### src/rtl/multicycle_ctrl.sv
// multicycle_ctrl: per-instruction sequencer for the MIPS-subset core.
// Reuses one ALU and one memory port across fetch/decode/execute/memory/
// writeback cycles and drives the datapath control encodings plus IR/PC
// write strobes.
//
// Optional feature macro: ILLEGAL_TRAP_EN
//   defined   -> unknown opcode/funct in DECODE enters HALT (halted=1) until reset
//   undefined -> unknown instructions retire like nop, halted is constant 0
//
// state  | meaning
// -------+-----------------------------------------------------------
// FETCH  | 0  latch fetched word into IR
// DECODE | 1  register read, dispatch by opcode; nop/unknown retire here
// EXEC   | 2  ALU operation for add/sub/ori/lui
// ALUWB  | 3  write ALU result to register file, advance PC
// ADDR   | 4  effective address = rs + sign-extended imm16
// MEMRD  | 5  data-memory read (lw)
// MEMWB  | 6  write loaded word to rt, advance PC
// MEMWR  | 7  data-memory write (sw), advance PC
// BRANCH | 8  compare rs/rt, PC takes branch target when equal
// JUMP   | 9  jal (link to $31) or jr
// HALT   | 10 illegal instruction trap, frozen until reset
module multicycle_ctrl (
  input  logic        clk,
  input  logic        reset,
  input  logic [31:0] instr,
  input  logic        zero,
  output logic        irWE,
  output logic        pcWE,
  output logic [2:0]  aluOp,
  output logic        aluSrc,
  output logic        usExt,
  output logic [1:0]  regDesCtrl,
  output logic [1:0]  regDataCtrl,
  output logic        regWE,
  output logic        dmWE,
  output logic        dmRE,
  output logic [2:0]  nextPCop,
  output logic [3:0]  state,
  output logic        halted
);

  typedef enum logic [3:0] {
    S_FETCH  = 4'd0,
    S_DECODE = 4'd1,
    S_EXEC   = 4'd2,
    S_ALUWB  = 4'd3,
    S_ADDR   = 4'd4,
    S_MEMRD  = 4'd5,
    S_MEMWB  = 4'd6,
    S_MEMWR  = 4'd7,
    S_BRANCH = 4'd8,
    S_JUMP   = 4'd9
`ifdef ILLEGAL_TRAP_EN
    ,
    S_HALT   = 4'd10
`endif
  } state_t;

  state_t st;

  logic [5:0] op;
  logic [5:0] fn;
  logic is_nop, is_rtype, is_add, is_sub, is_jr;
  logic is_ori, is_lui, is_lw, is_sw, is_beq, is_jal;
  logic is_alu, is_mem, is_jump;
  logic [2:0] exec_op;
  logic exec_src, exec_us;

  assign op       = instr[31:26];
  assign fn       = instr[5:0];
  // nop is the all-zero word; it shares op 000000 with R-type but is not add/sub/jr
  assign is_nop   = (instr == 32'd0);
  assign is_rtype = (op == 6'b000000);
  assign is_add   = is_rtype && (fn == 6'b100000);
  assign is_sub   = is_rtype && (fn == 6'b100010);
  assign is_jr    = is_rtype && (fn == 6'b001000);
  assign is_ori   = (op == 6'b001101);
  assign is_lui   = (op == 6'b001111);
  assign is_lw    = (op == 6'b100011);
  assign is_sw    = (op == 6'b101011);
  assign is_beq   = (op == 6'b000100);
  assign is_jal   = (op == 6'b000011);
  assign is_alu   = is_add | is_sub | is_ori | is_lui;
  assign is_mem   = is_lw | is_sw;
  assign is_jump  = is_jal | is_jr;

  // ALU controls shared by EXEC and ALUWB so the result stays stable through writeback
  assign exec_op  = is_sub ? 3'b001 : is_ori ? 3'b010 : is_lui ? 3'b011 : 3'b000;
  assign exec_src = is_ori | is_lui;
  assign exec_us  = is_ori;

  // State register: sequence through the per-instruction cycles
  always_ff @(posedge clk) begin
    if (reset) begin
      st <= S_FETCH;
    end else begin
      case (st)
        S_FETCH:  st <= S_DECODE;
        S_DECODE: begin
          if (is_alu)       st <= S_EXEC;
          else if (is_mem)  st <= S_ADDR;
          else if (is_beq)  st <= S_BRANCH;
          else if (is_jump) st <= S_JUMP;
`ifdef ILLEGAL_TRAP_EN
          else if (!is_nop) st <= S_HALT;
`endif
          else              st <= S_FETCH;
        end
        S_EXEC:   st <= S_ALUWB;
        S_ALUWB:  st <= S_FETCH;
        S_ADDR:   st <= is_lw ? S_MEMRD : S_MEMWR;
        S_MEMRD:  st <= S_MEMWB;
        S_MEMWB:  st <= S_FETCH;
        S_MEMWR:  st <= S_FETCH;
        S_BRANCH: st <= S_FETCH;
        S_JUMP:   st <= S_FETCH;
`ifdef ILLEGAL_TRAP_EN
        S_HALT:   st <= S_HALT;
`endif
        default:  st <= S_FETCH;
      endcase
    end
  end

  // Moore decode of the datapath controls; reset forces everything quiet
  always_comb begin
    irWE        = 1'b0;
    pcWE        = 1'b0;
    aluOp       = 3'b000;
    aluSrc      = 1'b0;
    usExt       = 1'b0;
    regDesCtrl  = 2'b00;
    regDataCtrl = 2'b00;
    regWE       = 1'b0;
    dmWE        = 1'b0;
    dmRE        = 1'b0;
    nextPCop    = 3'b000;
    if (!reset) begin
      case (st)
        S_FETCH: irWE = 1'b1;
        S_DECODE: begin
`ifdef ILLEGAL_TRAP_EN
          pcWE = is_nop;
`else
          pcWE = !(is_alu | is_mem | is_beq | is_jump);
`endif
        end
        S_EXEC: begin
          aluOp  = exec_op;
          aluSrc = exec_src;
          usExt  = exec_us;
        end
        S_ALUWB: begin
          aluOp      = exec_op;
          aluSrc     = exec_src;
          usExt      = exec_us;
          regWE      = 1'b1;
          regDesCtrl = is_rtype ? 2'b01 : 2'b00;
          pcWE       = 1'b1;
        end
        S_ADDR: begin
          aluSrc = 1'b1;
        end
        S_MEMRD: begin
          aluSrc = 1'b1;
          dmRE   = 1'b1;
        end
        S_MEMWB: begin
          regWE       = 1'b1;
          regDataCtrl = 2'b01;
          pcWE        = 1'b1;
        end
        S_MEMWR: begin
          aluSrc = 1'b1;
          dmWE   = 1'b1;
          pcWE   = 1'b1;
        end
        S_BRANCH: begin
          aluOp    = 3'b001;
          pcWE     = 1'b1;
          nextPCop = zero ? 3'b001 : 3'b000;
        end
        S_JUMP: begin
          pcWE = 1'b1;
          if (is_jal) begin
            regWE       = 1'b1;
            regDesCtrl  = 2'b10;
            regDataCtrl = 2'b10;
            nextPCop    = 3'b010;
          end else begin
            nextPCop = 3'b011;
          end
        end
        default: ;
      endcase
    end
  end

  assign state = st;

`ifdef ILLEGAL_TRAP_EN
  assign halted = (st == S_HALT);
`else
  assign halted = 1'b0;
`endif

endmodule
### config.mk
export PLATFORM = ihp-sg13g2
export DESIGN_NAME = multicycle_ctrl
export DESIGN_NICKNAME = d
export VERILOG_FILES = /design/src/rtl/multicycle_ctrl.sv
export SDC_FILE = /design/constraint.sdc
export NUM_CORES = 1
export LEC_CHECK = 0
export BUFFER_PORTS_ARGS = -buffer_cell sg13g2_buf_2
export CAP_MARGIN = 5
export CORE_AREA = 18 18 81 84
export DETAILED_ROUTE_END_ITERATION = 10
export DIE_AREA = 0 0 99 102
export PLACE_DENSITY = 0.62
export SETUP_SLACK_MARGIN = 0.15
export SYNTH_ARGS = -nofsm -noshare
export SYNTH_HDL_FRONTEND = slang
export SYNTH_SLANG_ARGS = --single-unit
### constraint.sdc
create_clock -name clk -period 2.2 [get_ports clk]
set_input_delay 0.66 -clock clk [delete_from_list [all_inputs] [get_ports clk]]
set_output_delay 0.66 -clock clk [all_outputs]
set_load 0.005 [all_outputs]
# Yosys cells after proc, flatten, opt, wreduce, memory -nomap -nowiden
# Cells that the tools add are included.
[op_classes]
n_eq_ne = 18
n_reduce_logical = 10
muxes = 36
bitwise_logic = 9
[op_table]
columns = ["cell", "n"]
rows = [
  ["== test 6 bit, second input constant", 4],
  ["case mux 4 bit (5 select lines)", 1],
  ["== test 6 x 4 -> 1 bit, second input constant", 3],
  ["two-way mux 2 bit", 9],
  ["== test 4 x 3 -> 1 bit, second input constant", 4],
  ["two-way mux 4 bit", 4],
  ["case mux 2 bit (2 select lines)", 4],
  ["two-way mux 1 bit", 15],
  ["OR 1 bit", 9],
  ["== test 4 x 2 -> 1 bit, second input constant", 2],
  ["== test 4 bit, second input constant", 2],
  ["== test 6 x 2 -> 1 bit, second input constant", 1],
  ["== test 6 x 3 -> 1 bit, second input constant", 1],
  ["zero test 6 bit", 1],
  ["case mux 1 bit (2 select lines)", 3],
  ["OR reduction 5 bit", 1],
  ["== test 4 x 1 -> 1 bit, second input constant", 1],
  ["zero test 4 bit", 1],
  ["OR reduction 2 bit", 2],
  ["logical AND 1 bit", 3],
  ["OR reduction 3 bit", 1],
  ["zero test 1 bit", 1],
]
[word_totals]
word_cells = 74
out_inout_bits = 22
reg_bits = 4
in_bits = 35

# Logic depth before layout (Yosys ltp)
# Gate-level depths: netlist (run 1).
[logic_depth]
ltp_word = 11
ltp_mapped = 6
mapped_depth_nobuf = 5

# Worst setup path before layout (run 1)
# Ideal clock, no wire load.
[synth_path]
kind = "input -> output"
from = "input port instr[30]"
to = "output port aluOp[0]"
path_slack_ps = 307
required_ps = 1540
stages = 4
t_arrival_ps = 1233
n_path_buf = 0
path_cell_list = "nor4_2 -> and4_1 -> a22oi_1 -> o21ai_1"
[synth_via]
elab_chain_len = 6
elab_cells_between_ends = 9
cone_classes = "eq/ne (2); mux (5); reduce/logical (2)"
[synth_rtl]
columns = ["element", "line", "rtl"]
rows = [
  ["start, declared", "26", "input logic [31:0] instr,"],
  ["== test 6 x 4 -> 1 bit", "79", "assign is_lui = (op == 6'b001111);"],
  ["two-way mux 2 bit (2 in a row)", "89", "assign exec_op = is_sub ? 3'b001 : is_ori ? 3'b010 : is_lui ? 3'b011 : 3'b000;"],
  ["two-way mux 2 bit *", "89", ""],
  ["case mux 2 bit (2 select lines) *", "140", "case (st)"],
  ["two-way mux 2 bit *", "139", "if (!reset) begin"],
  ["end, declared", "30", "output logic [2:0] aluOp,"],
]
# Mark *: on every way between the ends. The rest lies on a longest branch, timed or not.

# Worst setup path after layout (run 1)
[layout_path]
from = "input port instr[27]"
to = "output port pcWE"
[layout_via]
elab_chain_len = 11
elab_cells_between_ends = 21
cone_classes = "eq/ne (6); mux (2); bitwise (8); reduce/logical (5)"
[layout_rtl]
columns = ["element", "line", "rtl"]
rows = [
  ["zero test 6 bit", "74", "assign is_rtype = (op == 6'b000000);"],
  ["logical AND 1 bit, on equally long branches", "75, 76", ""],
  ["OR 1 bit (3 in a row)", "84", "assign is_alu = is_add | is_sub | is_ori | is_lui;"],
  ["OR 1 bit (2 in a row)", "146", "pcWE = !(is_alu | is_mem | is_beq | is_jump);"],
  ["OR 1 bit *", "146", ""],
  ["zero test 1 bit *", "146", ""],
  ["case mux 1 bit (2 select lines) *", "140", ""],
  ["two-way mux 1 bit *", "139", ""],
  ["end, declared", "29", "output logic pcWE,"],
]
# Marks and branches as above.

==> reports/metrics.cfg, run 1 <==
[place]
place_hpwl_um=2460
io_buffers=33
placed_area_sq_um=1280
gp_congestion=0.530
place_ws_ns=0.104

[worst_setup_path]
r2r_start=state[0]$_SDFF_PP0_
critPathLaunchType=primary input
required_ns=1.54
rrSetupSlack_ns=1.27
worstPathMaxFanout=4
cp_data_arrival_time_ns=1.42
crit_type=primary input to output port
worst_setup_path_end_kind=output port
startpoint=instr[27]

[timing]
hold_slack_ns=0.346
drv_slew=0
drv_fanout=0
post-route-period-util=0.945
hold_violations=0
clock.fmax_mhz=481
tightest_slew_ns=0.190
finClkSkew_ns=0.000551
period_needed_ns=2.08
fin_setup_tns_ns=0
rsz0062_at_grt=yes
maxSlewHeadroom=0.924
setup_slack_ns=0.120
setup_viol=0

[floorplan]
tapCellCount=0
rows=17
start_util=0.241
chipWidth_um=99
coreArea_sq_um=4010
dieArea_sq_um=10100
ioPinCount=57
die_h_um=102

[finish]
final_nets=169
drive_gt1_frac=0.333
largest_reg_flops=4
fillers=296
fin_area_sq_um=1450
insertedDiodeCount=0
area_growth_pct=50.4

[clocking]
cts_tree=built
cts_buffers=3
cts_buffer_depth=2
clkLatencyLatePin_ns=0.14
cts.htree.levels=1
cts.sinks=4
root_buffer=buf_2
clk_pin_slew_ns=0.03

[grt]
grt.total_usage=0.0394
grt_max_degree=9
grt_pass1_wl_um=4410
antenna_found_initial=0
globalRoute.totalOverflow=0
grt_pass1_vias=726

[logic_synthesis]
synth_comb_area_leader=simple AND/OR/NAND/NOR gates
synthSimpleGateAreaFrac=0.526
synth-compound-area-share=0.145
ys_seq_elements=4
synthDistinctLibCells=26
synthesis.area_sq_um=965
syn_area_per_cell_sq_um=11.0
syn-instance-count=88
synth_mux_area_frac=0.0376
synth_seq_area_share=0.203
ys_warn_count=1
synth_xor_area_frac=0
ys.flop_type=dfrbpq_1

[routing]
routedWlPerCell_um=22.4
vias=693
via_per_inst=5.25
drtAntennaViolNets=0
drc=0
drt_iter0_drc=18
wirelength_um=2960
drtPass1Iterations=3

[pwr]
peakVddDrop_uv=1120
p_per_area_nw_per_um2=135
fin_total_pwr_uw=195
p_leak_nw=162

[min_path]
worst_hold_path_type=register to register
min_from=state[1]$_SDFF_PP0_

[status]
status=finished, final reports clean

[run]
max-cap-violations=0

==> placed cells by master (no fill, tap or decap), drive strengths merged <==
cell and instances:
or2 4, nand3 2, a21oi 5, nor2b 1, nand2b 2, nand2 7
a22oi 2, and4 3, mux2 2, nor4 6, tielo 3, tiehi 4
nor2 19, nand4 1, and3 3, and2 3, nor3 4, o21ai 8
inv 4, dfrbpq 4, buf 45
==> path summary, 6_finish.rpt <==
| check | endpoint | cells past startpoint |
|---|---|---|
| setup / recovery | pcWE | 7 |
| setup reg to reg | state[1]$_SDFF_PP0_ | 6 |
| hold / removal | state[2]$_SDFF_PP0_ | 1 |
| hold reg to reg | state[2]$_SDFF_PP0_ | 1 |
==> kinds of logic (layout without fill, tap and decap cells) <==
family | count (synthesis) | count (layout)
other | 2 | 7
and+or+nand+nor | 55 | 55
AOI/OAI and AO/OA | 15 | 15
muxes | 2 | 2
buffers and inverters | 10 | 49
DFF | 4 | 4
==> power by group <==
group	switching [mW]	total [mW]	internal [mW]
Sequential	0.00172	0.102	0.101
Clock	0.0184	0.0451	0.0266
Combinational	0.0225	0.0479	0.0254
==> metrics by stage <==
step,std cells,util
4_1_cts,128,0.348
5_1_grt,132,0.362
6_report,132,0.362
3_3_place_gp,124,0.320
2_1_floorplan,93,-
3_5_place_dp,124,0.320
==> per-layer routing <==
| metal | routed length (um) | track usage | vias to the layer above |
|---|---|---|---|
| Metal1 | - | - | 386 |
| Metal2 | 1460 | 0.0846 | 305 |
| Metal3 | 1500 | 0.0736 | 2 |
| Metal4 | 3 | 0 | 0 |
| Metal5 | 0 | 0 | - |
==> cell usage after synthesis, drive strengths merged (3+ instances only) <==
cell    count  area [sq um]
a21oi       5          45.4
and2        3          27.2
and3        3          38.1
and4        3          45.4
buf         6          47.2
dfrbpq      4           196
inv         4          23.6
nand2       7          50.8
nor2       19           142
nor3        4          36.3
nor4        6          76.2
o21ai       8          72.6
or2         4          36.3
==> critical path: stages <==
cell and delay [ns]:
buf_2 0.07, nor2_1 0.17, and4_1 0.22, o21ai_1 0.09
nand3_1 0.06, o21ai_1 0.05, buf_2 0.09
==> area by class of cell <==
type | instances | area (sq um) | share of cell area
multi-input cells | 72 | 700 | 0.483
repair buffers | 42 | 454 | 0.313
flip-flops and latches | 4 | 196 | 0.135
tie cells | 7 | 50.8 | 0.0350
clock buffers | 3 | 27.2 | 0.0188
inverters | 4 | 23.6 | 0.0163
==> repair_timing <==
item                       4_1_cts  5_1_grt
pin swaps                        4        7
resized for setup                6        3
setup endpoints to repair        3        4
setup buffers                    1        4
hold buffers                     0        0
Power figures use the tool's default switching activity.
==> run 2: changes to the inputs <==
--- a/config.mk
+++ b/config.mk
@@ -10,7 +10,7 @@
 export CORE_AREA = 18 18 81 84
 export DETAILED_ROUTE_END_ITERATION = 10
 export DIE_AREA = 0 0 99 102
-export PLACE_DENSITY = 0.62
+export PLACE_DENSITY = 0.64
 export SETUP_SLACK_MARGIN = 0.15
 export SYNTH_ARGS = -nofsm -noshare
 export SYNTH_HDL_FRONTEND = slang
==> constraint.sdc (replaced) <==
create_clock -name clk -period 1.9 [get_ports clk]
set_input_delay 0.57 -clock clk [delete_from_list [all_inputs] [get_ports clk]]
set_output_delay 0.57 -clock clk [all_outputs]
set_load 0.005 [all_outputs]
==> reports/metrics.cfg, run 2 (synthesis gave the netlist of run 1 again) <==
[clocking]
cts_tree=built
cts_buffers=3  ; unchanged
cts.htree.levels=1  ; unchanged
cts_buffer_depth=2  ; unchanged
clk_pin_slew_ns=0.03  ; about the same
clkLatencyLatePin_ns=0.13  ; about the same
root_buffer=buf_2
cts.sinks=4  ; unchanged

[worst_setup_path]
crit_type=primary input to output port
rr_worst_depth=6  ; unchanged
worst_setup_path_end_kind=output port
worstPathMaxFanout=2  ; -2
cp_data_arrival_time_ns=1.31  ; -0.11 ns
required_ns=1.33  ; -0.21 ns
r2r_start=state[0]$_SDFF_PP0_
rrSetupSlack_ns=0.93  ; -0.34 ns
critPathLaunchType=primary input
r2r-end=state[1]$_SDFF_PP0_

[routing]
drtPass1Iterations=4  ; +1
routedWlPerCell_um=21.0  ; -6.4%
wirelength_um=2980  ; +0.68%
via_per_inst=5.31  ; +1.1%
drc=0  ; unchanged
drtAntennaViolNets=0  ; unchanged
drt_iter0_drc=64  ; +46
vias=754  ; +8.8%

[pwr]
p_per_area_nw_per_um2=147  ; +9.1%
fin_total_pwr_uw=233  ; +19%
peakVddDrop_uv=1200  ; +7.5%
p_leak_nw=157  ; -3.3%

[place]
place_hpwl_um=2470  ; +0.17%
io_buffers=33  ; unchanged
placed_cells=131  ; +5.6%
gp_congestion=0.486  ; -8.2%

[timing]
finClkSkew_ns=0.000859  ; +0.000307 ns
hold_violations=0  ; unchanged
hold_slack_ns=0.304  ; -0.0417 ns
rsz0062_at_grt=yes
period_needed_ns=1.88
post-route-period-util=0.987
maxSlewHeadroom=0.940  ; +0.0157
drv_fanout=0  ; unchanged
clock.fmax_mhz=533
fin_setup_tns_ns=0  ; unchanged
setup_viol=0  ; unchanged
tightest_slew_ns=0.151  ; -0.0394 ns
drv_slew=0  ; unchanged

[finish]
final_common_cell=buf_2
utilization=0.395  ; +0.0335
drive_gt1_frac=0.380  ; +0.0469
seq_area_sq_um=196  ; unchanged
finalNonFillerCells=142  ; +7.6%
area_growth_pct=64.3
final_nets=179  ; +5.9%
final_cell_mix=38 x buf_2, 16 x nor2_1, 12 x buf_1, 8 x o21ai_1
insertedDiodeCount=0  ; unchanged
fillers=283  ; -4.4%
largest_reg_flops=4  ; unchanged
multiInputGateArea_sq_um=722  ; +3.1%

[grt]
grt_max_degree=9  ; unchanged
grt.total_usage=0.0416  ; +0.00219
grt_pass1_vias=781  ; +7.6%
grt_pass1_wl_um=4750  ; +7.9%
antenna_found_initial=0  ; unchanged
globalRoute.totalOverflow=0  ; unchanged

[run]
max-cap-violations=0  ; unchanged

[floorplan]
chipWidth_um=99  ; unchanged
rows=17  ; unchanged
dieArea_sq_um=10100  ; unchanged
die_h_um=102  ; unchanged
ioPinCount=57  ; unchanged
tapCellCount=0  ; unchanged
start_util=0.241  ; unchanged
coreArea_sq_um=4010  ; unchanged

[min_path]
worst_hold_path_type=register to register
min_from=state[1]$_SDFF_PP0_
min_to=state[2]$_SDFF_PP0_
holdPathStages=1  ; unchanged

[status]
status=finished, final reports clean

==> run 2: metal layers <==
metal   GRT usage  routed length [um]  vias up
Metal2      0.112                1770      329
Metal3     0.0595                1170       17
Metal5          0                   0        -
Metal4          0                  41        0
Metal1          -                   -      408
==> run 2: cell type report <==
type / instances / share of cell area
repair buffers: 52 / 0.357
flip-flops and latches: 4 / 0.124
inverters: 4 / 0.0149
multi-input cells: 72 / 0.455
clock buffers: 3 / 0.0172
tie cells: 7 / 0.0320
==> run 2: how the worst max path moves through the flow <==
stage | slack [ns] | start | depth (start not counted) | to
3_3_place_gp | -0.0001 | instr[30] | 8 | regWE
4_1_cts | 0.03 | instr[28] | 8 | regWE
5_1_grt | -0.04 | instr[30] | 7 | aluOp[0]
6_report | 0.02 | instr[30] | 7 | aluOp[0]
3_5_place_dp | 0.006 | instr[30] | 8 | regWE
2_1_floorplan | 0.19 | instr[30] | 4 | aluOp[0]
==> run 2: through the flow <==
stage	area [sq um]	setup slack [ns]
floorplan	1000	0.187
global placement	1340	-0.0000997
detailed placement	1340	0.00621
CTS	1550	0.0309
global route	1590	-0.0410
finish	1590	0.0249
==> run 2: timing repair <==
| item | in CTS | in global routing |
|---|---|---|
| hold endpoints to repair | 0 | 0 |
| resized for setup | 16 | 3 |
| hold buffers | 0 | 0 |
| setup endpoints to repair | 9 | 9 |
| setup buffers | 6 | 2 |
| pin swaps | 16 | 8 |
==> run 2: power breakdown <==
part | switching [mW] | internal, mW | total [mW]
Sequential | 0.00214 | 0.116 | 0.119
Combinational | 0.0283 | 0.0357 | 0.0640
Clock | 0.0192 | 0.0307 | 0.0500
Total | 0.0496 | 0.183 | 0.233
==> run 2: worst max-delay path, stage by stage <==
cell and delay (ns):
buf_16 0.06, nor4_2 0.16, buf_1 0.10, and4_1 0.16, a22oi_1 0.07, o21ai_1 0.09
buf_2 0.10
